Note: the PDK is modified. The flow below ran on ASAP7 with modified .lib files, in which the cells' delays, pin capacitances and power were randomly rescaled. The results are therefore not those of the original ASAP7. The other PDK files (.lef, .gds, wire RC) are unchanged.

**src/rtl/rfm_cnt_ctrl_pkg.sv**
```systemverilog
// Shared types, CAM port widths and helpers for the activation-count controller.
package rfm_cnt_ctrl_pkg;

  localparam int unsigned WORD_SIZE   = 16;
  localparam int unsigned ENTRY_WIDTH = 7;
  localparam int unsigned ROW_NUM     = 68;

  typedef logic [WORD_SIZE-1:0]   word_t;
  typedef logic [ENTRY_WIDTH-1:0] idx_t;

  localparam word_t ALERT_TH  = 16'd1024;
  localparam idx_t  ROW_LIMIT = idx_t'(ROW_NUM);

  typedef enum logic [3:0] {
    ST_INIT,
    ST_IDLE,
    ST_RD,
    ST_WR,
    ST_MAX,
    ST_SRCH,
    ST_CLR,
    ST_ACK,
    ST_WCLR
  } state_t;

  // Count increment that sticks at all-ones instead of wrapping.
  function automatic word_t sat_inc(input word_t v);
    return (v == '1) ? v : v + word_t'(1);
  endfunction

endpackage

```
**src/rtl/rfm_cnt_ctrl_if.sv**
```systemverilog
// CAM access bundle: master is the count controller, slave is the CAM.
interface rfm_cnt_ctrl_if;
  import rfm_cnt_ctrl_pkg::*;

  word_t cam_data_in;
  idx_t  cam_addr_in;
  logic  cam_read_en;
  logic  cam_write_en;
  logic  cam_search_en;
  logic  cam_reset;
  logic  cam_max_en;
  word_t cam_data_out;
  idx_t  cam_addr_out;
  logic  cam_match;
  word_t cam_max;

  modport master (
    output cam_data_in, cam_addr_in, cam_read_en, cam_write_en,
           cam_search_en, cam_reset, cam_max_en,
    input  cam_data_out, cam_addr_out, cam_match, cam_max
  );

  modport slave (
    input  cam_data_in, cam_addr_in, cam_read_en, cam_write_en,
           cam_search_en, cam_reset, cam_max_en,
    output cam_data_out, cam_addr_out, cam_match, cam_max
  );

endinterface

```
**src/rtl/rfm_cnt_ctrl_fsm.sv**
```systemverilog
// Sequencer for activate read-modify-write, RFM max/search/clear and window clears.
module rfm_cnt_ctrl_fsm
  import rfm_cnt_ctrl_pkg::*;
(
  input  logic   clk,
  input  logic   reset,
  input  logic   act_go,
  input  logic   rfm_req,
  input  logic   clr_pend,
  input  logic   hit,
  output state_t state
);

  // Idle priority: pending window clear, then RFM, then a legal activate.
  always_ff @(posedge clk) begin
    if (reset) begin
      state <= ST_INIT;
    end else begin
      unique case (state)
        ST_INIT: state <= ST_IDLE;
        ST_IDLE: begin
          if (clr_pend)     state <= ST_WCLR;
          else if (rfm_req) state <= ST_MAX;
          else if (act_go)  state <= ST_RD;
        end
        ST_RD:   state <= ST_WR;
        ST_WR:   state <= ST_IDLE;
        ST_MAX:  state <= ST_SRCH;
        ST_SRCH: state <= hit ? ST_CLR : ST_ACK;
        ST_CLR:  state <= ST_ACK;
        ST_ACK:  state <= ST_IDLE;
        ST_WCLR: state <= ST_IDLE;
        default: state <= ST_INIT;
      endcase
    end
  end

endmodule

```
**src/rtl/rfm_cnt_ctrl.sv**
```systemverilog
// Master-side controller for the per-bank activation-count CAM: counting,
// threshold alerts, RFM hottest-entry extraction and window clears.
module rfm_cnt_ctrl
  import rfm_cnt_ctrl_pkg::*;
(
  input  logic  clk,
  input  logic  reset,
  input  logic  act_valid,
  output logic  act_ready,
  input  idx_t  act_idx,
  output logic  act_err,
  output logic  alert,
  output idx_t  alert_idx,
  input  logic  rfm_req,
  output logic  rfm_ack,
  output logic  rfm_hit,
  output idx_t  rfm_idx,
  output word_t rfm_cnt,
  input  logic  win_clr,
  rfm_cnt_ctrl_if.master cam
);

  state_t state;
  logic   clr_pend;
  idx_t   idx_r;
  word_t  cnt_r;
  word_t  max_r;
  logic   act_fire;
  logic   idx_ok;
  logic   hit;
  word_t  inc_val;

  assign act_ready = (state == ST_IDLE) && !clr_pend && !rfm_req;
  assign act_fire  = act_valid && act_ready;
  assign idx_ok    = act_idx < ROW_LIMIT;
  assign hit       = cam.cam_match && (max_r != '0);
  assign inc_val   = sat_inc(cnt_r);

  rfm_cnt_ctrl_fsm u_fsm (
    .clk      (clk),
    .reset    (reset),
    .act_go   (act_fire && idx_ok),
    .rfm_req  (rfm_req),
    .clr_pend (clr_pend),
    .hit      (hit),
    .state    (state)
  );

  always_ff @(posedge clk) begin
    if (reset) begin
      clr_pend  <= 1'b0;
      act_err   <= 1'b0;
      alert     <= 1'b0;
      alert_idx <= '0;
      rfm_ack   <= 1'b0;
      rfm_hit   <= 1'b0;
      rfm_idx   <= '0;
      rfm_cnt   <= '0;
      idx_r     <= '0;
      cnt_r     <= '0;
      max_r     <= '0;
    end else begin
      // A new pulse during WCLR survives so it is served again afterwards.
      clr_pend <= win_clr || (clr_pend && (state != ST_WCLR));
      act_err  <= act_fire && !idx_ok;
      alert    <= (state == ST_WR) && (inc_val >= ALERT_TH);
      rfm_ack  <= (state == ST_CLR) || ((state == ST_SRCH) && !hit);
      if (act_fire)                                idx_r     <= act_idx;
      if (state == ST_RD)                          cnt_r     <= cam.cam_data_out;
      if ((state == ST_WR) && (inc_val >= ALERT_TH)) alert_idx <= idx_r;
      if (state == ST_MAX)                         max_r     <= cam.cam_max;
      if (state == ST_SRCH) begin
        rfm_hit <= hit;
        rfm_idx <= hit ? cam.cam_addr_out : '0;
        rfm_cnt <= hit ? max_r : '0;
      end
    end
  end

  // CAM strobes follow the state; a reset cycle suppresses every access but clear.
  always_comb begin
    cam.cam_read_en   = 1'b0;
    cam.cam_write_en  = 1'b0;
    cam.cam_search_en = 1'b0;
    cam.cam_max_en    = 1'b0;
    cam.cam_data_in   = '0;
    cam.cam_addr_in   = '0;
    cam.cam_reset     = (state == ST_INIT) || (state == ST_WCLR);
    if (!reset) begin
      case (state)
        ST_RD: begin
          cam.cam_read_en = 1'b1;
          cam.cam_addr_in = idx_r;
        end
        ST_WR: begin
          cam.cam_write_en = 1'b1;
          cam.cam_addr_in  = idx_r;
          cam.cam_data_in  = inc_val;
        end
        ST_MAX:  cam.cam_max_en = 1'b1;
        ST_SRCH: begin
          cam.cam_search_en = 1'b1;
          cam.cam_data_in   = max_r;
        end
        ST_CLR: begin
          cam.cam_write_en = 1'b1;
          cam.cam_addr_in  = rfm_idx;
        end
        default: ;
      endcase
    end
  end

endmodule
```
**src/flat_wrapper.sv**
```systemverilog
// flat-port wrapper written by rule: the top's interface ports become plain ports
module rfm_cnt_ctrl_flat import rfm_cnt_ctrl_pkg::*;
  (clk, reset, act_valid, act_ready, act_idx, act_err, alert, alert_idx, rfm_req, rfm_ack, rfm_hit, rfm_idx, rfm_cnt, win_clr, cam_cam_data_in, cam_cam_addr_in, cam_cam_read_en, cam_cam_write_en, cam_cam_search_en, cam_cam_reset, cam_cam_max_en, cam_cam_data_out, cam_cam_addr_out, cam_cam_match, cam_cam_max);
  rfm_cnt_ctrl_if cam_i ();
  input  logic clk;
  input  logic reset;
  input  logic act_valid;
  output logic act_ready;
  input  idx_t act_idx;
  output logic act_err;
  output logic alert;
  output idx_t alert_idx;
  input  logic rfm_req;
  output logic rfm_ack;
  output logic rfm_hit;
  output idx_t rfm_idx;
  output word_t rfm_cnt;
  input  logic win_clr;
  output wire logic [$bits(cam_i.cam_data_in)-1:0] cam_cam_data_in;
  output wire logic [$bits(cam_i.cam_addr_in)-1:0] cam_cam_addr_in;
  output wire logic [$bits(cam_i.cam_read_en)-1:0] cam_cam_read_en;
  output wire logic [$bits(cam_i.cam_write_en)-1:0] cam_cam_write_en;
  output wire logic [$bits(cam_i.cam_search_en)-1:0] cam_cam_search_en;
  output wire logic [$bits(cam_i.cam_reset)-1:0] cam_cam_reset;
  output wire logic [$bits(cam_i.cam_max_en)-1:0] cam_cam_max_en;
  input wire logic [$bits(cam_i.cam_data_out)-1:0] cam_cam_data_out;
  input wire logic [$bits(cam_i.cam_addr_out)-1:0] cam_cam_addr_out;
  input wire logic [$bits(cam_i.cam_match)-1:0] cam_cam_match;
  input wire logic [$bits(cam_i.cam_max)-1:0] cam_cam_max;
  assign cam_cam_data_in = cam_i.cam_data_in;
  assign cam_cam_addr_in = cam_i.cam_addr_in;
  assign cam_cam_read_en = cam_i.cam_read_en;
  assign cam_cam_write_en = cam_i.cam_write_en;
  assign cam_cam_search_en = cam_i.cam_search_en;
  assign cam_cam_reset = cam_i.cam_reset;
  assign cam_cam_max_en = cam_i.cam_max_en;
  assign cam_i.cam_data_out = cam_cam_data_out;
  assign cam_i.cam_addr_out = cam_cam_addr_out;
  assign cam_i.cam_match = cam_cam_match;
  assign cam_i.cam_max = cam_cam_max;
  rfm_cnt_ctrl u_core (.clk(clk), .reset(reset), .act_valid(act_valid), .act_ready(act_ready), .act_idx(act_idx), .act_err(act_err), .alert(alert), .alert_idx(alert_idx), .rfm_req(rfm_req), .rfm_ack(rfm_ack), .rfm_hit(rfm_hit), .rfm_idx(rfm_idx), .rfm_cnt(rfm_cnt), .win_clr(win_clr), .cam(cam_i));
endmodule
```
**config.mk**
```make
export PLATFORM = asap7
export DESIGN_NAME = rfm_cnt_ctrl_flat
export DESIGN_NICKNAME = d
export VERILOG_FILES = /design/src/rtl/rfm_cnt_ctrl_pkg.sv /design/src/rtl/rfm_cnt_ctrl_if.sv /design/src/rtl/rfm_cnt_ctrl_fsm.sv /design/src/rtl/rfm_cnt_ctrl.sv /design/src/flat_wrapper.sv
export SDC_FILE = /design/constraint.sdc
export NUM_CORES = 1
export LEC_CHECK = 0
export BC_NLDM_LIB_FILES = /design/modified/asap7sc7p5t_AO_RVT_FF_nldm_211120.lib /design/modified/asap7sc7p5t_INVBUF_RVT_FF_nldm_220122.lib /design/modified/asap7sc7p5t_OA_RVT_FF_nldm_211120.lib /design/modified/asap7sc7p5t_SIMPLE_RVT_FF_nldm_211120.lib /design/modified/asap7sc7p5t_SEQ_RVT_FF_nldm_220123.lib
export BUFFER_PORTS_ARGS = -buffer_cell BUFx4_ASAP7_75t_R
export CORE_MARGIN = 1.2
export CORE_UTILIZATION = 36
export CORNER = BC
export CTS_BUF_LIST = BUFx4_ASAP7_75t_R BUFx8_ASAP7_75t_R BUFx16f_ASAP7_75t_R
export DETAILED_ROUTE_END_ITERATION = 10
export PLACE_DENSITY = 0.71
export SLEW_MARGIN = 0
export SYNTH_ARGS = -nofsm -noshare
export SYNTH_HDL_FRONTEND = slang
export SYNTH_SLANG_ARGS = --single-unit
```
**constraint.sdc**
```tcl
# times in ps, capacitances in fF
create_clock -name clk -period 480 [get_ports clk]
set_clock_uncertainty 5 [all_clocks]
set_input_delay 24 -clock clk [delete_from_list [all_inputs] [get_ports clk]]
set_output_delay 24 -clock clk [all_outputs]
set_load 5 [all_outputs]
```
**asap7_excerpts/config.mk**
```make
# Some lines of asap7/config.mk
# The design's config.mk overrides what is set with ?=.
export DONT_USE_CELLS          = *x1p*_ASAP7* *xp*_ASAP7*
export DONT_USE_CELLS          += SDF* ICG*
export PLACE_DENSITY ?= 0.60
export MIN_ROUTING_LAYER       ?= M2
export MIN_CLK_ROUTING_LAYER   ?= M4
export MAX_ROUTING_LAYER       ?= M7
```
**asap7_excerpts/tech.lef**
```lef
# Some lines of asap7/lef/asap7_tech_1x_201209.lef
LAYER M1
  TYPE ROUTING ;
  DIRECTION VERTICAL ;
  PITCH 0.036 ;
  WIDTH 0.018 ;
END M1
LAYER M2
  TYPE ROUTING ;
  DIRECTION HORIZONTAL ;
  WIDTH 0.018 ;
  PITCH 0.045 0.036 ;
END M2
LAYER M3
  TYPE ROUTING ;
  DIRECTION VERTICAL ;
  PITCH 0.036 ;
  WIDTH 0.018 ;
END M3
LAYER M4
  TYPE ROUTING ;
  DIRECTION HORIZONTAL ;
  PITCH 0.048 ;
  WIDTH 0.024 ;
END M4
LAYER M5
  TYPE ROUTING ;
  DIRECTION VERTICAL ;
  PITCH 0.048 ;
  WIDTH 0.024 ;
END M5
LAYER M6
  TYPE ROUTING ;
  DIRECTION HORIZONTAL ;
  PITCH 0.064 ;
  WIDTH 0.032 ;
END M6
LAYER M7
  TYPE ROUTING ;
  DIRECTION VERTICAL ;
  PITCH 0.064 ;
  WIDTH 0.032 ;
  TYPE ROUTING ;
  DIRECTION VERTICAL ;
END M7
# Some lines of asap7/lef/asap7sc7p5t_28_R_1x_220121a.lef
SITE asap7sc7p5t
  CLASS CORE ;
  SIZE 0.054 BY 0.270 ;
END asap7sc7p5t
```
**asap7_excerpts/setRC.tcl**
```tcl
# Some lines of asap7/setRC.tcl
# Resistance in kohm and capacitance in fF, per um of wire. Final timing uses extracted values instead.
set_layer_rc -layer M2 -resistance 4.62311E-02 -capacitance 1.84542E-01
set_layer_rc -layer M3 -resistance 3.63251E-02 -capacitance 1.53955E-01
set_layer_rc -layer M4 -resistance 2.03083E-02 -capacitance 1.89434E-01
set_layer_rc -layer M5 -resistance 1.93005E-02 -capacitance 1.71593E-01
set_layer_rc -layer M6 -resistance 1.18619E-02 -capacitance 1.76146E-01
set_layer_rc -layer M7 -resistance 1.25311E-02 -capacitance 1.47030E-01
set_wire_rc -signal -resistance 3.23151E-02 -capacitance 1.73323E-01
set_wire_rc -clock -resistance 5.13971E-02 -capacitance 1.44549E-01
```
**asap7_excerpts/modified/cells.lib**
```liberty
/* modified .lib (not the original values) */
/* An excerpt, not the whole library; the values are the modified ones that the flow read. Cells:
   for some kinds of gate, the type with the most total area after synthesis (run 1). Some cells of
   the worst setup path after synthesis (run 1) are included. Some of that path's arcs have their
   delay table, with only the index points near the path's slews and loads. Of an arc's conditions,
   only those that set its delay on the path are kept. Further tables are examples, with their first
   few index points only. Units and nominal conditions, the same in each file, are given once.
   Everything else is left out. */
/* /design/modified/asap7sc7p5t_AO_RVT_FF_nldm_211120.lib (modified) */
library (asap7sc7p5t_AO_RVT_FF_nldm_211120) {
  delay_model : table_lookup;
  capacitive_load_unit (1,ff);
  leakage_power_unit : "1pW";
  time_unit : "1ps";
  voltage_unit : "1V";
  nom_voltage : 0.77;
  lu_table_template (delay_template_7x7_x1) {
    variable_1 : input_net_transition;
    variable_2 : total_output_net_capacitance;
  }
  cell (AO21x1_ASAP7_75t_R) {
    area : 0.08748;
    leakage_power () {
      value : 147.627;
    }
    pin (Y) {
      direction : output;
      function : "(A1 * A2) + (B)";
      max_capacitance : 46.08;
      timing () {
        related_pin : "A2";
        timing_sense : positive_unate;
        timing_type : combinational;
        cell_fall (delay_template_7x7_x1) {
          index_1 ("5, 10, 20");
          index_2 ("0.72, 1.44");
          values ( \
            "16.0894, 18.6724", \
            "17.7248, 20.2979", \
            "20.8142, 23.4234" \
          );
        }
      }
    }
    pin (A1) {
      direction : input;
      capacitance : 0.465006;
    }
    pin (A2) {
      direction : input;
      capacitance : 0.47563;
    }
    pin (B) {
      direction : input;
      capacitance : 0.475847;
    }
  }
}
/* /design/modified/asap7sc7p5t_INVBUF_RVT_FF_nldm_220122.lib (modified) */
library (asap7sc7p5t_INVBUF_RVT_FF_nldm_211120) {
  lu_table_template (delay_template_7x7_x1) {
    variable_1 : input_net_transition;
    variable_2 : total_output_net_capacitance;
  }
  power_lut_template (power_template_7x7_x1) {
    variable_1 : input_transition_time;
    variable_2 : total_output_net_capacitance;
  }
  cell (BUFx12f_ASAP7_75t_R) {
    area : 0.26244;
    pin (Y) {
      direction : output;
      function : "A";
      max_capacitance : 368.64;
      timing () {
        related_pin : "A";
        timing_sense : positive_unate;
        timing_type : combinational;
        cell_fall (delay_template_7x7_x1) {
          index_1 ("5, 10, 20");
          index_2 ("5.76, 11.52, 23.04");
          values ( \
            "11.1493, 12.739, 15.3913", \
            "12.6079, 14.1987, 16.8711", \
            "15.3469, 16.95, 19.6383" \
          );
        }
      }
    }
    pin (A) {
      direction : input;
      capacitance : 2.54971;
    }
  }
  cell (BUFx2_ASAP7_75t_R) {
    area : 0.0729;
    leakage_power () {
      value : 171.348;
    }
    pin (Y) {
      direction : output;
      function : "A";
      max_capacitance : 92.16;
      internal_power () {
        related_pin : "A";
        rise_power (power_template_7x7_x1) {
          index_1 ("5, 10");
          index_2 ("1.44, 2.88");
          values ( \
            "0.421324, 0.440551", \
            "0.408713, 0.425455" \
          );
        }
      }
    }
    pin (A) {
      direction : input;
      capacitance : 0.565501;
    }
  }
  cell (INVx1_ASAP7_75t_R) {
    area : 0.04374;
    leakage_power () {
      value : 43.0534;
    }
    pin (Y) {
      direction : output;
      function : "!A";
      max_capacitance : 46.08;
      timing () {
        related_pin : "A";
        timing_sense : negative_unate;
        timing_type : combinational;
        cell_rise (delay_template_7x7_x1) {
          index_1 ("5, 10");
          index_2 ("0.72, 1.44, 2.88");
          values ( \
            "6.28063, 8.66876, 13.3451", \
            "8.06795, 10.7023, 15.3576" \
          );
        }
      }
    }
    pin (A) {
      direction : input;
      capacitance : 0.574321;
    }
  }
}
/* /design/modified/asap7sc7p5t_OA_RVT_FF_nldm_211120.lib (modified) */
library (asap7sc7p5t_OA_RVT_FF_nldm_211120) {
  lu_table_template (delay_template_7x7_x1) {
    variable_1 : input_net_transition;
    variable_2 : total_output_net_capacitance;
  }
  power_lut_template (power_template_7x7_x1) {
    variable_1 : input_transition_time;
    variable_2 : total_output_net_capacitance;
  }
  cell (OA211x2_ASAP7_75t_R) {
    area : 0.11664;
    leakage_power () {
      value : 252.701;
    }
    pin (Y) {
      direction : output;
      function : "(A1 * B * C) + (A2 * B * C)";
      max_capacitance : 92.16;
      timing () {
        related_pin : "B";
        timing_sense : positive_unate;
        timing_type : combinational;
        when : "(A1 * !A2 * C)";
        cell_rise (delay_template_7x7_x1) {
          index_1 ("10, 20, 40");
          index_2 ("1.44, 2.88, 5.76");
          values ( \
            "25.8358, 29.3693, 35.2472", \
            "28.462, 31.9961, 37.8691", \
            "32.571, 36.1353, 42.0858" \
          );
        }
      }
      internal_power () {
        related_pin : "C";
        when : "(!A1 * A2 * B)";
        rise_power (power_template_7x7_x1) {
          index_1 ("5, 10, 20");
          index_2 ("1.44, 2.88");
          values ( \
            "0.362807, 0.372291", \
            "0.359442, 0.368606", \
            "0.355266, 0.363007" \
          );
        }
      }
    }
    pin (A1) {
      direction : input;
      capacitance : 0.438344;
    }
    pin (A2) {
      direction : input;
      capacitance : 0.462039;
    }
    pin (B) {
      direction : input;
      capacitance : 0.353984;
    }
    pin (C) {
      direction : input;
      capacitance : 0.362281;
    }
  }
}
/* /design/modified/asap7sc7p5t_SIMPLE_RVT_FF_nldm_211120.lib (modified) */
library (asap7sc7p5t_SIMPLE_RVT_FF_nldm_250407) {
  lu_table_template (delay_template_7x7) {
    variable_1 : input_net_transition;
    variable_2 : total_output_net_capacitance;
  }
  cell (AND5x1_ASAP7_75t_R) {
    area : 0.11664;
    cell_leakage_power : 79.655;
    leakage_power () {
      value : 79.655;
    }
    pin (Y) {
      direction : output;
      function : "(A * B * C * D * E)";
      max_capacitance : 368.64;
      timing () {
        related_pin : "C";
        timing_sense : positive_unate;
        timing_type : combinational;
        cell_fall (delay_template_7x7) {
          index_1 ("10, 20");
          index_2 ("5.76, 11.52");
          values ( \
            "45.3072, 66.2055", \
            "50.4637, 71.3829" \
          );
        }
      }
    }
    pin (A) {
      direction : input;
      capacitance : 0.486572;
    }
    pin (B) {
      direction : input;
      capacitance : 0.448094;
    }
    pin (C) {
      direction : input;
      capacitance : 0.446878;
    }
    pin (D) {
      direction : input;
      capacitance : 0.446601;
    }
    pin (E) {
      direction : input;
      capacitance : 0.481948;
    }
  }
  cell (NAND2x1_ASAP7_75t_R) {
    area : 0.08748;
    cell_leakage_power : 159.92;
    leakage_power () {
      value : 159.92;
    }
    pin (Y) {
      direction : output;
      function : "(!A) + (!B)";
      max_capacitance : 46.08;
      timing () {
        related_pin : "B";
        timing_sense : negative_unate;
        timing_type : combinational;
        cell_rise (delay_template_7x7) {
          index_1 ("5, 10");
          index_2 ("0.72, 1.44");
          values ( \
            "7.22635, 9.64202", \
            "9.05249, 11.503" \
          );
        }
      }
    }
    pin (A) {
      direction : input;
      capacitance : 1.08977;
    }
    pin (B) {
      direction : input;
      capacitance : 1.09136;
    }
  }
  cell (NOR2x1_ASAP7_75t_R) {
    area : 0.08748;
    cell_leakage_power : 125.233;
    leakage_power () {
      value : 125.233;
    }
    pin (Y) {
      direction : output;
      function : "(!A * !B)";
      max_capacitance : 46.08;
      timing () {
        related_pin : "A";
        timing_sense : negative_unate;
        timing_type : combinational;
        cell_rise (delay_template_7x7) {
          index_1 ("5, 10");
          index_2 ("0.72, 1.44, 2.88");
          values ( \
            "10.2966, 13.1634, 18.7704", \
            "12.1461, 15.1044, 20.7394" \
          );
        }
      }
    }
    pin (A) {
      direction : input;
      capacitance : 0.91513;
    }
    pin (B) {
      direction : input;
      capacitance : 0.92752;
    }
  }
  cell (OR3x1_ASAP7_75t_R) {
    area : 0.08748;
    cell_leakage_power : 116.491;
    leakage_power () {
      value : 116.491;
    }
    pin (Y) {
      direction : output;
      function : "(A) + (B) + (C)";
      max_capacitance : 46.08;
    }
    pin (A) {
      direction : input;
      capacitance : 0.614473;
    }
    pin (B) {
      direction : input;
      capacitance : 0.576396;
    }
    pin (C) {
      direction : input;
      capacitance : 0.607492;
    }
  }
  cell (OR5x1_ASAP7_75t_R) {
    area : 0.11664;
    pin (Y) {
      direction : output;
      function : "(A) + (B) + (C) + (D) + (E)";
      max_capacitance : 46.08;
      timing () {
        related_pin : "D";
        timing_sense : positive_unate;
        timing_type : combinational;
        cell_fall (delay_template_7x7) {
          index_1 ("20, 40");
          index_2 ("0.72, 1.44");
          values ( \
            "33.6021, 36.7786", \
            "36.3921, 39.5975" \
          );
        }
      }
    }
    pin (A) {
      direction : input;
      capacitance : 0.5333;
    }
    pin (B) {
      direction : input;
      capacitance : 0.491129;
    }
    pin (C) {
      direction : input;
      capacitance : 0.489246;
    }
    pin (D) {
      direction : input;
      capacitance : 0.489627;
    }
    pin (E) {
      direction : input;
      capacitance : 0.52795;
    }
  }
  cell (XNOR2x2_ASAP7_75t_R) {
    area : 0.16038;
    cell_leakage_power : 313.361;
    leakage_power () {
      value : 313.361;
    }
    pin (Y) {
      direction : output;
      function : "(A * B) + (!A * !B)";
      max_capacitance : 92.16;
      timing () {
        related_pin : "A";
        timing_sense : non_unate;
        timing_type : combinational;
        cell_rise (delay_template_7x7) {
          index_1 ("5, 10, 20");
          index_2 ("1.44, 2.88, 5.76");
          values ( \
            "26.7485, 29.6735, 34.9248", \
            "28.239, 31.1709, 36.417", \
            "30.8476, 33.7758, 39.0354" \
          );
        }
      }
    }
    pin (A) {
      direction : input;
      capacitance : 1.158;
    }
    pin (B) {
      direction : input;
      capacitance : 1.08534;
    }
  }
}
/* /design/modified/asap7sc7p5t_SEQ_RVT_FF_nldm_220123.lib (modified) */
library (asap7sc7p5t_SEQ_RVT_FF_nldm_220123) {
  lu_table_template (delay_template_7x7) {
    variable_1 : input_net_transition;
    variable_2 : total_output_net_capacitance;
  }
  power_lut_template (passive_power_template_7x1) {
    variable_1 : input_transition_time;
  }
  cell (DFFHQNx1_ASAP7_75t_R) {
    area : 0.2916;
    leakage_power () {
      value : 254.68;
    }
    pin (QN) {
      direction : output;
      function : "IQN";
      max_capacitance : 46.08;
      timing () {
        related_pin : "CLK";
        timing_sense : non_unate;
        timing_type : rising_edge;
        cell_fall (delay_template_7x7) {
          index_1 ("5, 10, 20");
          index_2 ("2.88, 5.76");
          values ( \
            "44.4751, 53.9553", \
            "46.1117, 55.5908", \
            "49.0112, 58.4935" \
          );
        }
      }
    }
    pin (CLK) {
      direction : input;
      capacitance : 0.50113;
      internal_power () {
        when : "(!D * !QN)";
        fall_power (passive_power_template_7x1) {
          index_1 ("5, 10");
          values ( \
            "0.970818, 0.962981" \
          );
        }
      }
    }
    pin (D) {
      direction : input;
      capacitance : 0.596496;
    }
    ff (IQN,IQNN) {
      clocked_on : "CLK";
      next_state : "!D";
    }
  }
}
```
# results with the modified .lib
---- Word-level counts from Yosys, hierarchy flattened ----
Cells that the tools add are included.
storage, ports and cells
  input port bits ......................... 52
  register bits after elaboration ......... 78
  logic and storage cells ................. 67
cells by class
  reductions and logical operators ........ 21
  multiplexer cells ....................... 20
  $lt $le $gt $ge ......................... 2
  add/subtract/negate cells ............... 1
  equality and inequality tests ........... 11
operators by type and width
  kind                     number
  $mux W16                 3
  $pmux W16 S2             1
  $pmux W4 S6              1
  $add A16 B1 Y16 const B  1
  $eq A16 B16 Y1 const B   1
  $eq A4 B3 Y1 const B     4
  $ge A16 B11 Y1 const B   1
  $reduce_bool A16 Y1      1
  $mux W7                  2
  $pmux W7 S2              1
  $mux W4                  3
  $logic_and A1 B1 Y1      9
  $mux W1                  9
  $eq A4 B2 Y1 const B     2
  $lt A7 B7 Y1 const B     1
  $eq A4 B1 Y1 const B     1
  $eq A4 B4 Y1 const B     1
  $logic_not A1 Y1         4
  $logic_not A4 Y1         1
  $ne A4 B3 Y1 const B     1
  $ne A4 B4 Y1 const B     1
  $reduce_or A2 Y1         2
  $reduce_or A4 Y1         1
  $logic_or A1 B1 Y1       3

---- Longest topological paths before layout ----
Gate-level depths: netlist (run 1).
  word-level depth ........................ 9
  depth in mapped cells ................... 11
  mapped depth without buffers ............ 7

---- Hierarchy ----
From an unflattened synthesis (run 1), not the netlist that was laid out.
second synthesis, totals
  cells, all modules ...................... 472
  area, all modules ....................... 58.043 um^2
modules (own cells, without submodules)
  module            sequential area each (um^2)  area an instance (um^2)  times used  cells an instance
  rfm_cnt_ctrl      21.578                       54.894                   1           446
  rfm_cnt_ctrl_fsm  1.166                        3.149                    1           26

---- Least setup slack after synthesis (run 1) ----
No wires, ideal clock.
  kind .................................... register to register
  start ................................... register u_core.cnt_r[3]
  end ..................................... register u_core.alert_idx[4]
  path slack .............................. 203.3 ps
  clock period less this slack ............ 276.7 ps
  path buffers ............................ 4
  library setup time ...................... 15.8 ps
  cell stages (with the launch flop) ...... 11
  arrival time ............................ 255.9 ps
  cells stage by stage .................... DFFHQNx1 > OR5x1 > BUFx3 > OR4x2 > AND5x1 > AO21x1 > BUFx6f > BUFx12f > NAND2x1 > OA211x2 > BUFx6f
on the way
  word-level cells in the longest chain between the ends .. 4
  elaborated cells on any way between the ends .. 5
  those cells by class .................... add/sub (1); order compare (1); eq/ne (1); mux (1); reduce/logical (1)
RTL lines
  item                                               line                    text
  start, declared                                    rfm_cnt_ctrl.sv:26      word_t cnt_r;
  start signal, assigned                             rfm_cnt_ctrl.sv:69      if (state == ST_RD) cnt_r <= cam.cam_data_out;
  $add A16 B1 Y16 or $eq A16 B16 Y1 (tied branches)  rfm_cnt_ctrl_pkg.sv:28  return (v == '1) ? v : v + word_t'(1);
  $mux W16 *                                         rfm_cnt_ctrl_pkg.sv:28
  $ge A16 B11 Y1 *                                   rfm_cnt_ctrl.sv:70      if ((state == ST_WR) && (inc_val >= ALERT_TH)) alert_idx <= idx_r;
  $logic_and A1 B1 Y1 *                              rfm_cnt_ctrl.sv:70
  end signal, assigned                               rfm_cnt_ctrl.sv:70
  end, declared                                      rfm_cnt_ctrl.sv:13      output idx_t alert_idx,
Mark *: on every way between the ends. The rest lies on a longest branch, timed or not.
A chain may end at the register's enable or synchronous reset.

---- Final worst setup path (run 1) ----
  start ................................... register u_core.u_fsm.state[2]
  end ..................................... output port cam_cam_data_in[14]
on the way
  word-level cells in the longest chain between the ends .. 3
  elaborated cells on any way between the ends .. 4
  those cells by class .................... eq/ne (2); mux (2)
RTL lines
  item                                          line                    text
  start, declared                               rfm_cnt_ctrl_fsm.sv:11  output state_t state
  start signal, assigned                        rfm_cnt_ctrl_fsm.sv:29  ST_SRCH: state <= hit ? ST_CLR : ST_ACK;
  $eq A4 B3 Y1 or $eq A4 B2 Y1 (tied branches)  rfm_cnt_ctrl.sv:90      case (state)
  $pmux W16 S2 *                                rfm_cnt_ctrl.sv:90
  $mux W16 *                                    rfm_cnt_ctrl.sv:89      if (!reset) begin
  end, declared                                 flat_wrapper.sv:19      output wire logic [$bits(cam_i.cam_data_in)-1:0] cam_cam_data_in;
Marked as above.

---- Use of the excerpt's cells after synthesis (run 1) ----
cells by type
  library cell      number  total area (um^2)
  DFFHQNx1          78      22.745
  BUFx2             79      5.759
  OA211x2           48      5.599
  NAND2x1           49      4.287
  INVx1             58      2.537
  AO21x1            20      1.750
  XNOR2x2           6       0.962
  OR3x1             9       0.787
  AND5x1            6       0.700
  NOR2x1            6       0.525
  BUFx12f           1       0.262
  OR5x1             2       0.233
  other types (16)  99      11.504
  total             461     57.649

---- Worst setup path after synthesis (run 1), arc by arc ----
No wires, ideal clock.
launch
  kind .................................... register to register
  launch clock arrival .................... 0.0 ps
arc by arc
  library cell  timing arc  edges         input slew (ps)  fanout  load capacitance (fF)  cell delay (ps)  arrival at the output (ps)
  DFFHQNx1      CLK to QN   rise to fall  0.0              4       3.70                   45.5             45.5
  OR5x1         D to Y      fall to fall  30.6             1       0.68                   34.9             80.4
  BUFx3         A to Y      fall to fall  11.4             8       5.22                   16.4             96.8
  OR4x2         C to Y      fall to fall  10.9             4       2.68                   35.0             131.8
  AND5x1        C to Y      fall to fall  15.5             2       1.29                   31.9             163.8
  AO21x1        A2 to Y     fall to fall  15.1             1       1.30                   21.4             185.2
  BUFx6f        A to Y      fall to fall  12.5             5       6.91                   14.8             200.0
  BUFx12f       A to Y      fall to fall  8.5              10      6.51                   12.4             212.4
  NAND2x1       B to Y      fall to rise  6.2              1       0.35                   6.4              218.9
  OA211x2       B to Y      rise to rise  12.5             1       1.31                   26.2             245.0
  BUFx6f        A to Y      rise to rise  12.1             1       0.60                   10.9             255.9
at the end point
  arrival time ............................ 255.9 ps
  required time ........................... 459.2 ps
  path slack .............................. 203.3 ps

# results with the modified .lib
==> summary.md, run 1 <==
| Metric | Value |
|---|---|
| Nets@finish | 588 |
| # IOs | 115 |
| Core ar. | 156 µm² |
| Insertion delay of the later-clocked pin in the worst-skew pair | 44 ps |
| Largest area contributor in the netlist | DFFHQNx1 |
| P&R area growth vs syn | 22.1% |
| Total power | 0.000725 W |
| # rows | 46 |
| Clock buffer depth | 2 |
| Die Height | 15.1 µm |
| # resized after CTS | 0 |
| RSZ-0062 raised after global routing | false |
| Root Buffer | BUFx4 |
| Die area | 227 µm² |
| Port Buffer Count | 114 |
| Post-route ant nets | 0 |
| Distinct cells, synth | 28 |
| Critical-path top delay cell | DFFHQNx1 |
| Initial Utilization | 0.369 |
| Status | complete, no violations |
| Final Max Slew Viols | 0 |
| Worst setup SP type | flop |
| Initial DRC Count | 130 |
| Clock Sink Count | 78 |
| Synthesized instance count | 461 |
| Design area | 70.4 µm² |
| Worst-margin pin slew | 201 ps |
| Ratio of cells with drive above 1 in the final layout | 0.449 |
| Wire per inst | 2.10 µm |
| Final setup TNS | 0 ps |
| # Max-Cap Violations | 0 |
| LEAKAGE | 83.9 nW |
| TritonCTS clock tree | done |
| Relative slew slack | 0.372 |
| Setup CP Type | reg -> out |
| Post-synthesis sequential area ratio | 0.395 |
| Synth top area share | 0.395 |
| Ant diodes | 0 |
| Num CTS Buffers | 9 |
| Die Wd | 15.1 µm |
| Synth async-reset ratio | 0 |
| WL M3 | 623 µm |
| Total gr overflow | 0 |
| M2 WL | 502 µm |
| Top FF cell, synth | DFFHQNx1 |
| Period utilization | 0.763 |
| Critical path fanouts, max | 12 |
| Largest net degree at the start of global routing | 64 |
| Avg Synthesized Cell Area | 0.125 µm² |
| First-pass GRT wire length | 2.04 mm |
| FF-to-FF setup slack | 159 ps |
| Number of global-route vias before repair | 3925 |
| Via count | 4318 |
| Post-synthesis net count | 513 |
| Clk pin slew, worst setup/hold paths | 19 ps |
| Top post-synthesis cells by area | DFFHQNx1, BUFx2, OA211x2 |
| Post-DP HPWL | 1.02 mm |
| Power per cell area | 10300 nW/µm² |
| WP buf/inv | 3 |
| DR WL M4 | 114 µm |
| Drt pass-1 iters | 4 |
| DRT Wirelength | 1.33 mm |
| H-tree depth | 3 |
| Mapped cell area | 57.6 µm² |
| Worst Path Arrival | 337 ps |
| Post-layout min period | 366 ps |
| GPL Wtd Cong | 0.560 |
| Worst min path class | in -> reg |
| CP required | 451 ps |
| Peak VDD IR | 2.88 mV |
| Register bit total from synthesis | 78 |
| CP dominant cell by count | AND2x2 |
| CP top delay family | simple AND/OR/NAND/NOR gates |
| CP max stage delay | 57 ps |
| Yosys Warn Count | 1 |
| Util after Layout | 0.450 |
| Setup crit end kind | primary output |
| FMAX | 2730 MHz |
| Setup-failing EPs final | 0 |
| Post-CTS setup repair buffer count | 0 |
| Residual DRC | 0 |
| Placed inst area | 64.9 µm² |
| GRT Total Usage | 0.0712 |
| Via density | 6.82 |
| CP Cell Sequence | INVx1, AND2x2, AND2x2, NAND2x1, INVx2, AO32x1, BUFx4 |
| Final count of hold timing violations | 0 |
==> metrics by stage <==
step	hold WS (ps)	std cells	setup slack [ps]
final	2.18	633	114
after global routing	0.222	633	101
after CTS	0.0878	604	116
after detailed placement	33.3	578	156
after global placement	32.9	578	167
after floorplan	27.3	461	203
==> cells in the final DEF (no fill, tap or decap) <==
cell type     netlist  final
INVx2               2      2
AO32x1             15     15
INVx4               0      1
BUFx16f             0      1
NOR2x1              6      6
NAND2x1            49     49
OR5x1               2      2
OR2x2               6      6
AND2x2              4      4
AO21x1             20     20
BUFx4               0    123
AND4x1              2      2
AND5x1              6      6
CKINVDCx5p33        0      3
AOI21x1             3      3
OAI21x1            14     14
BUFx2              79     39
AND3x1              5      5
CKINVDCx8           0      1
OR3x1               9      9
XNOR2x2             6      6
OR3x4               1      1
AO221x1             1      1
BUFx3               5      1
INVx1              58     58
OA21x2              5      5
OA211x2            48     48
OR4x1               7      7
OR4x2               1      1
OAI22x1            23     23
DFFHQNx1           78     78
INVx3               0      1
==> cell families after synthesis <==
group,share of synthesized area
AO/OA/AOI/OAI,0.262
XOR/XNOR,0.0167
buffers and inverters,0.171
flip-flops,0.395
AND/OR/NAND/NOR,0.156
==> worst reg2reg max path: stages, from the launching register on <==
cell and delay (ps):
DFFHQNx1 57, INVx1 22, AND2x2 37, AND2x2 34
NAND2x1 48, INVx2 34, AND2x2 49, AO32x1 33
==> report_power, final <==
group	leakage [nW]	internal [W]	total [W]	switching [W]
Combinational	59.5	0.0000894	0.000125	0.0000356
Sequential	21.7	0.000346	0.000360	0.0000141
Clock	2.70	0.000141	0.000239	0.0000986
Total	83.9	0.000576	0.000725	0.000148
==> synth_stat cells, types with 6 or more instances <==
cell	n
XNOR2x2	6
OR3x1	9
AO21x1	20
BUFx2	79
AND5x1	6
INVx1	58
AO32x1	15
OR2x2	6
OA211x2	48
OAI21x1	14
OR4x1	7
OAI22x1	23
NOR2x1	6
NAND2x1	49
DFFHQNx1	78
==> final timing paths <==
| check | startpoint | to | depth (start not counted) |
|---|---|---|---|
| min reg2reg | u_core.rfm_cnt[4]$_SDFFE_PP0P_ | u_core.rfm_cnt[4]$_SDFFE_PP0P_ | 1 |
| max | u_core.u_fsm.state[2]$_SDFFE_PP0P_ | cam_cam_data_in[14] | 7 |
| min | cam_cam_max[1] | u_core.max_r[1]$_SDFFE_PP0P_ | 2 |
| max reg2reg | u_core.u_fsm.state[2]$_SDFFE_PP0P_ | u_core.rfm_idx[5]$_SDFFE_PP0P_ | 7 |
==> state kept, by name, summed over array words and instances, names as in the netlist, 4 cells and up <==
register	flops
u_core.alert_idx	7
u_core.cnt_r	16
u_core.idx_r	7
u_core.max_r	16
u_core.rfm_cnt	16
u_core.rfm_idx	7
u_core.u_fsm.state	4
==> what timing repair did <==
item | in CTS | in global routing
hold buffers | 10 | 29
setup endpoints to repair | 0 | 0
hold endpoints to repair | 10 | 29
==> routing by layer <==
layer | share of wire | global-route usage
M7 | 0 | 0
M6 | 0 | 0
M5 | 0.068 | 0.0372
M4 | 0.086 | 0.0250
M3 | 0.47 | 0.135
M2 | 0.38 | 0.153
==> final cells by class <==
cell class                      count  area [µm²]
Clock buffer                       10        1.24
Inverter                           60        2.65
Fill cell                         784        85.9
Tap cell                           92        2.68
Timing Repair Buffer              154        14.6
Multi-Input combinational cell    233        25.1
Sequential cell                    78        22.7
Clock inverter                      6        1.44
Power figures use the tool's default switching activity.
==> inputs of run 2 (changes only) <==
--- a/config.mk
+++ b/config.mk
@@ -5,6 +5,7 @@
 export SDC_FILE = /design/constraint.sdc
 export NUM_CORES = 1
 export LEC_CHECK = 0
+export ABC_AREA = 1
 export BC_NLDM_LIB_FILES = /design/modified/asap7sc7p5t_AO_RVT_FF_nldm_211120.lib /design/modified/asap7sc7p5t_INVBUF_RVT_FF_nldm_220122.lib /design/modified/asap7sc7p5t_OA_RVT_FF_nldm_211120.lib /design/modified/asap7sc7p5t_SIMPLE_RVT_FF_nldm_211120.lib /design/modified/asap7sc7p5t_SEQ_RVT_FF_nldm_220123.lib
 export BUFFER_PORTS_ARGS = -buffer_cell BUFx4_ASAP7_75t_R
 export CORE_MARGIN = 1.2
==> constraint.sdc (replaced) <==
# times in ps, capacitances in fF
create_clock -name clk -period 380 [get_ports clk]
set_clock_uncertainty 5 [all_clocks]
set_input_delay 19 -clock clk [delete_from_list [all_inputs] [get_ports clk]]
set_output_delay 19 -clock clk [all_outputs]
set_load 5 [all_outputs]
# results with the modified .lib
==> run 2 against run 1 <==
Effect of this change: clock-buffer cell count is 2 higher; clock power is 42% higher; synthesized cell count is 16% higher; sequential share of layout area is 3.5 points lower; critical path type unchanged; largest power group unchanged; non-clock buffer count is 32 higher; worst hold slack worse by 0.11 ps; cell count is 21% higher; sequential cell count stayed put; setup slack worse by 83 ps; combinational power is 42% higher; core utilization is 1.6 points higher; sequential power is 24% higher.
==> summary.md, run 2 <==
| Metric | Value |
|---|---|
| Via count | 4975 (+15%) |
| GPL Wtd Cong | 0.581 (+3.7%) |
| Worst-margin pin slew | 105 ps (-96.5 ps) |
| CP top delay family | buffers and inverters |
| Root Buffer | BUFx4 |
| Final Max Slew Viols | 0 (unchanged) |
| First-pass GRT wire length | 2.35 mm (+15%) |
| Post-synthesis sequential area ratio | 0.366 (-0.0288) |
| Status | complete, no violations |
| Largest area contributor in the netlist | DFFHQNx1 |
| H-tree depth | 3 (unchanged) |
| Critical-path top delay cell | DFFHQNx1 |
| Num CTS Buffers | 9 (unchanged) |
| Port Buffer Count | 114 (unchanged) |
| RSZ-0062 raised after global routing | false |
| P&R area growth vs syn | 27.0% |
| Origin of the worst setup path | u_core.u_fsm.state[0]$_SDFFE_PP0P_ |
| WP buf/inv | 5 (+2) |
| Number of global-route vias before repair | 4716 (+20%) |
| Relative slew slack | 0.673 (+0.302) |
| Worst min path class | in -> reg |
| Clk pin slew, worst setup/hold paths | 17 ps (about the same) |
| Insertion delay of the later-clocked pin in the worst-skew pair | 43 ps (about the same) |
| # rows | 48 (+4.3%) |
| Initial Utilization | 0.367 (-0.00174) |
| Pre-CTS setup slack | 74.0 ps (-82.0 ps) |
| Final count of hold timing violations | 0 (unchanged) |
| Critical path fanouts, max | 25 (+13) |
| Worst Path Arrival | 326 ps (-12 ps) |
| Ant diodes | 0 (unchanged) |
| Most frequent cell after synthesis | INVx1 |
| Worst setup SP type | flop |
| CP dominant cell by count | INVx1 |
| Commonest cells after routing, fill and taps aside | BUFx4, INVx1, DFFHQNx1 |
| Setup-failing EPs final | 0 (unchanged) |
| Hold path start | cam_cam_max[0] |
| Peak VDD IR | 3.49 mV (+21%) |
| CP required | 356 ps (-95 ps) |
| Yosys Warn Count | 1 (unchanged) |
| Post-DP HPWL | 1.16 mm (+13%) |
| Power per cell area | 12200 nW/µm² (+19%) |
| Die area | 242 µm² (+6.6%) |
| Sw Ratio | 0.191 (-0.0139) |
| # Max-Cap Violations | 0 (unchanged) |
| WL M3 | 702 µm (+13%) |
| Biggest regs | u_core.cnt_r: 16 flops, u_core.max_r: 16 flops, u_core.rfm_cnt: 16 flops |
| Util after Layout | 0.466 (+0.0157) |
| Worst r2r src | u_core.cnt_r[10]$_SDFFE_PP0P_ |
| Distinct cells, synth | 26 (-7.1%) |
| Final worst slack | 30.3 ps (-83.3 ps) |
| Nets@finish | 717 (+22%) |
| Initial DRC Count | 73 (-44%) |
| Post-synthesis net count | 587 (+14%) |
| Post-layout min period | 350 ps |
| LEAKAGE | 98.8 nW (+18%) |
| Core ar. | 169 µm² (+8.4%) |
| Die Height | 15.5 µm (+3.2%) |
| Top FF cell, synth | DFFHQNx1 |
| TritonCTS clock tree | done |
| Post-route ant nets | 0 (unchanged) |
| M2 WL | 561 µm (+12%) |
| DRT Wirelength | 1.49 mm (+12%) |
| Wire per inst | 1.94 µm (-7.7%) |
| Die Wd | 15.5 µm (+3.2%) |
| WHS | 2.06 ps (-0.112 ps) |
| Avg Synthesized Cell Area | 0.116 µm² (-7.1%) |
| Clock buffer depth | 2 (unchanged) |
| CP Cell Sequence | INVx1, NAND2x1, NOR2x1, INVx1, NOR2x1, BUFx3, NAND2x1, INVx1, AO21x1, BUFx4 |
| Largest net degree at the start of global routing | 63 (-1.6%) |
| Top Metal Used | M5 |
| Most frequent cells after synthesis | INVx1, DFFHQNx1, NAND2x1, BUFx2, OA21x2 |
| Synth async-reset ratio | 0 (unchanged) |
| Setup CP Type | reg -> out |
| Mapped cell area | 62.2 µm² (+7.9%) |
| Setup crit end kind | primary output |
| DR WL M4 | 134 µm (+18%) |
| GRT Total Usage | 0.0755 (+0.00423) |
| Total gr overflow | 0 (unchanged) |
| # IOs | 115 (unchanged) |
| Register bit total from synthesis | 78 (unchanged) |
| Commonest non-fill, non-tap cell in the layout | BUFx4 |
| Residual DRC | 0 (unchanged) |
| Top post-synthesis cells by area | DFFHQNx1, NAND2x1, BUFx2 |
| Post-route insts no fill | 766 (+21%) |
| Comb pwr share | 0.184 (+0.011) |
| Synth top area share | 0.366 (-0.0288) |
| Clock Sink Count | 78 (unchanged) |
| Synthesized instance count | 535 (+16%) |
| Final setup TNS | 0 ps (unchanged) |
| Period utilization | 0.920 |
| Drt pass-1 iters | 4 (unchanged) |
| CP max stage delay | 52 ps (-5 ps) |
| Placed insts | 683 (+18%) |
| Ratio of cells with drive above 1 in the final layout | 0.415 (-0.0342) |
| Internal power | 0.000782 W (+36%) |
| Via density | 6.49 (-4.8%) |
| Sw power | 0.000184 W (+24%) |
| Clk network pwr share | 0.352 (+0.022) |
| Share of total power in sequential cells | 0.464 (-0.033) |
| FMAX | 2860 MHz |
-- run 2: cell count changes after synthesis, moves of 7 or more --
cell | before | now
INVx1 | 58 | 103
BUFx2 | 79 | 64
OA21x2 | 5 | 36
AO32x1 | 15 | 22
NOR2x2 | 0 | 7
OA211x2 | 48 | 23
NAND2x1 | 49 | 76
NOR2x1 | 6 | 25
AOI21x1 | 3 | 16
-- run 2: timing repair --
| item | in CTS | in global routing |
|---|---|---|
| endpoints found under the setup margin | 0 | 0 |
| gates resized for setup | 0 | 0 |
| hold endpoints to repair | 59 | 8 |
| hold buffers | 59 | 8 |
| setup buffers | 0 | 0 |
-- run 2: cells by family (layout without fill, tap and decap cells) --
kind of cell           count (synthesis)  after routing  synth area share
AO/OA/AOI/OAI                        142            142             0.259
flip-flops                            78             78             0.366
buffers and inverters                171            306             0.155
AND/OR/NAND/NOR                      144            144             0.220
-- run 2: worst min-delay path: stages --
cell,delay [ps]
BUFx2,10
BUFx4,15
OA21x2,20
-- run 2: cell type report --
cell class / instances / area (µm²)
clock buffers: 12 / 1.74
clock inverters: 4 / 0.321
fillers: 852 / 90.4
inverters: 104 / 4.58
multi-input cells: 286 / 29.8
flip-flops and latches: 78 / 22.7
well taps: 96 / 2.80
repair buffers: 186 / 17.0
-- run 2: layer usage --
layer / vias to the layer above / GRT usage
M7: - / 0
M6: 0 / 0
M5: 0 / 0.0297
M4: 98 / 0.0253
M3: 324 / 0.148
M2: 2584 / 0.165
M1: 1969 / -
-- run 2: metrics by stage --
stage	area, µm²	power (W)
floorplan	62.2	0.000578
global route	79.0	0.000984
CTS	78.4	0.000967
finish	79.0	0.000966
global placement	72.0	0.000615
detailed placement	72.0	0.000616
-- run 2: power by group through the flow --
stage | Combinational (W) | Clock [W] | Sequential [W]
final | 0.000178 | 0.000340 | 0.000448
after global routing | 0.000183 | 0.000352 | 0.000449
after CTS | 0.000174 | 0.000344 | 0.000448
after detailed placement | 0.000152 | 0 | 0.000463
after global placement | 0.000151 | 0 | 0.000463
after floorplan | 0.000117 | 0 | 0.000461
-- run 2: worst paths after layout --
kind / to / slack (ps) / cells after the start
max: cam_cam_data_in[1] / 30 / 10
max reg2reg: u_core.alert_idx[4]$_SDFFE_PP0P_ / 69 / 10
min reg2reg: u_core.rfm_cnt[13]$_SDFFE_PP0P_ / 35 / 1
min: u_core.max_r[0]$_SDFFE_PP0P_ / 2 / 3
==> inputs of run 3 (changes only) <==
--- a/config.mk
+++ b/config.mk
@@ -8,6 +8,7 @@
 export ABC_AREA = 1
 export BC_NLDM_LIB_FILES = /design/modified/asap7sc7p5t_AO_RVT_FF_nldm_211120.lib /design/modified/asap7sc7p5t_INVBUF_RVT_FF_nldm_220122.lib /design/modified/asap7sc7p5t_OA_RVT_FF_nldm_211120.lib /design/modified/asap7sc7p5t_SIMPLE_RVT_FF_nldm_211120.lib /design/modified/asap7sc7p5t_SEQ_RVT_FF_nldm_220123.lib
 export BUFFER_PORTS_ARGS = -buffer_cell BUFx4_ASAP7_75t_R
+export CORE_ASPECT_RATIO = 1.4
 export CORE_MARGIN = 1.2
 export CORE_UTILIZATION = 36
 export CORNER = BC
==> constraint.sdc (replaced) <==
# times in ps, capacitances in fF
create_clock -name clk -period 380 [get_ports clk]
set_clock_uncertainty 5 [all_clocks]
set_input_delay 76 -clock clk [delete_from_list [all_inputs] [get_ports clk]]
set_output_delay 76 -clock clk [all_outputs]
set_load 5 [all_outputs]
# results with the modified .lib
==> run 3 against run 2 <==
Effect of this change: fmax decreased by 6.9%; wire length increased by 1.5%; sequential cell count unchanged; via count decreased by 5.6%; setup slack got worse by 26 ps.
==> summary.md, run 3 (synthesis results as in run 2) <==
| Metric | Value |
|---|---|
| Status | complete, no violations |
| Worst-margin pin slew | 134 ps (+29.8 ps) |
| Nets@finish | 656 (-8.5%) |
| DRT Wirelength | 1.51 mm (+1.5%) |
| Setup-failing EPs final | 0 (unchanged) |
| TritonCTS clock tree | done |
| Worst r2r src | u_core.cnt_r[9]$_SDFFE_PP0P_ |
| Post-route ant nets | 0 (unchanged) |
| # Max-Cap Violations | 0 (unchanged) |
| LEAKAGE | 95.6 nW (-3.3%) |
| Largest net degree at the start of global routing | 63 (unchanged) |
| Hold path start | u_core.rfm_idx[2]$_SDFFE_PP0P_ |
| DR WL M4 | 112 µm (-16%) |
| Setup CP Type | reg -> out |
| Multi-input logic area | 30.1 µm² (+0.98%) |
| Num CTS Buffers | 9 (unchanged) |
| WHS | 33.6 ps (+31.6 ps) |
| Post-DP HPWL | 1.20 mm (+3.7%) |
| Ratio of cells with drive above 1 in the final layout | 0.388 (-0.0274) |
| # rows | 57 (+19%) |
| Die Height | 18.0 µm (+15%) |
| Hold path endpoint | u_core.rfm_idx[2]$_SDFFE_PP0P_ |
| Critical path fanouts, max | 25 (unchanged) |
| P&R area growth vs syn | 22.7% |
| Period utilization | 0.989 (+0.0684) |
| Peak VDD IR | 4.45 mV (+27%) |
| Clock buffer depth | 2 (unchanged) |
| Insertion delay of the later-clocked pin in the worst-skew pair | 44 ps (about the same) |
| First-pass GRT wire length | 2.31 mm (-1.5%) |
| Drt pass-1 iters | 4 (unchanged) |
| Hold Buf Count CTS | 0 (-100%) |
| Commonest non-fill, non-tap cell in the layout | BUFx4 |
| FF-to-FF setup slack | 81 ps (+12 ps) |
| Worst Path Arrival | 295 ps (-31 ps) |
| Clk pin slew, worst setup/hold paths | 19 ps (about the same) |
| Final count of hold timing violations | 0 (unchanged) |
| M2 WL | 543 µm (-3.2%) |
| Via density | 6.49 (about the same) |
| Number of global-route vias before repair | 4433 (-6.0%) |
| Root Buffer | BUFx4 |
| CP required | 299 ps (-57 ps) |
| Power per cell area | 11900 nW/µm² (-2.6%) |
| Hold path depth | 1 (-2) |
| Die Wd | 13.5 µm (-13%) |
| Relative slew slack | 0.580 (-0.0932) |
| Ant diodes | 0 (unchanged) |
| Residual DRC | 0 (unchanged) |
| Worst setup SP type | flop |
| # IOs | 115 (unchanged) |
| Port Buffer Count | 114 (unchanged) |
| Core ar. | 170 µm² (+0.10%) |
| WL M3 | 779 µm (+11%) |
| Worst Reg-to-Reg Cells | 10 (unchanged) |
| Filler Cell Count | 853 (+0.12%) |
| Reg area | 22.9 µm² (+0.71%) |
| Via count | 4694 (-5.6%) |
| Worst min path class | reg -> reg |
| Initial Utilization | 0.367 (-0.000379) |
| Total gr overflow | 0 (unchanged) |
| Final Max Slew Viols | 0 (unchanged) |
| Wire per inst | 2.09 µm (+7.5%) |
| FF-to-FF End | u_core.alert_idx[2]$_SDFFE_PP0P_ |
| Biggest regs | u_core.cnt_r: 16 flops, u_core.max_r: 16 flops, u_core.rfm_cnt: 16 flops |
| Post-layout min period | 376 ps (+26.0 ps) |
| Clock Sink Count | 78 (unchanged) |
| Die area | 242 µm² (+0.37%) |
| Setup crit end kind | primary output |
| Commonest cells after routing, fill and taps aside | BUFx4, INVx1, NAND2x1 |
| GPL Wtd Cong | 0.541 (-6.9%) |
| FMAX | 2660 MHz (-6.9%) |
| Total power | 0.000910 W (-5.8%) |
| GRT Total Usage | 0.0757 (+0.000267) |
| H-tree depth | 3 (unchanged) |
| Initial DRC Count | 138 (+89%) |
==> run 3: per-layer routing <==
metal	global-route usage	share of wire	vias up
M4	0.0189	0.074	75
M2	0.157	0.36	2468
M5	0.0294	0.048	0
M1	-	-	1847
M7	0	0	-
M6	0	0	0
M3	0.161	0.52	304
==> run 3: repair_timing <==
action / 4_1_cts / 5_1_grt
gates resized for setup: 5 / 16
pin swaps: 1 / 2
setup buffers: 1 / 5
endpoints found under the setup margin: 16 / 16
==> run 3: where the power goes <==
group	total, W	internal, W	switching [W]
clock	0.000302	0.000178	0.000124
combinational	0.000160	0.000101	0.0000587
sequential	0.000449	0.000437	0.0000119
==> run 3: layout make-up <==
cell class / count / share of cell area
Multi-Input combinational cell: 286 / 0.395
Sequential cell: 78 / 0.300
Timing Repair Buffer: 125 / 0.166
Inverter: 104 / 0.0608
Tap cell: 114 / 0.0436
Clock inverter: 6 / 0.0189
Clock buffer: 10 / 0.0162
==> run 3: worst max-delay path: stages (launching register included) <==
cell and delay, ps:
DFFHQNx1 50, INVx2 16, NOR2x1 16, INVx2 16, NOR2x2 22, INVx2 16
NOR2x1 15, BUFx4f 22, NAND2x1 16, INVx1 11, AO21x1 20, BUFx4 20
==> run 3: per-stage QoR <==
step	utilization	setup WS [ps]	instance area (µm²)	instances	TNS, ps
finish	0.450	4.35	76.3	723	0
global route	0.450	-4.72	76.3	723	-8.75
CTS	0.445	0.0762	75.4	718	0
detailed placement	0.428	23.8	72.5	701	0
global placement	0.428	34.6	72.5	701	0
floorplan	-	33.1	62.2	535	0
==> run 3: worst max path at each step <==
stage	slack, ps	startpoint	to	cells past startpoint
floorplan	33	u_core.u_fsm.state[0]$_SDFFE_PP0P_	cam_cam_data_in[11]	8
global placement	35	u_core.u_fsm.state[0]$_SDFFE_PP0P_	cam_cam_data_in[1]	10
detailed placement	24	u_core.u_fsm.state[0]$_SDFFE_PP0P_	cam_cam_data_in[1]	10
CTS	0.08	u_core.cnt_r[8]$_SDFFE_PP0P_	cam_cam_data_in[2]	8
global route	-5	u_core.u_fsm.state[0]$_SDFFE_PP0P_	cam_cam_data_in[6]	10
finish	4	u_core.u_fsm.state[3]$_SDFFE_PP0P_	cam_cam_data_in[6]	11
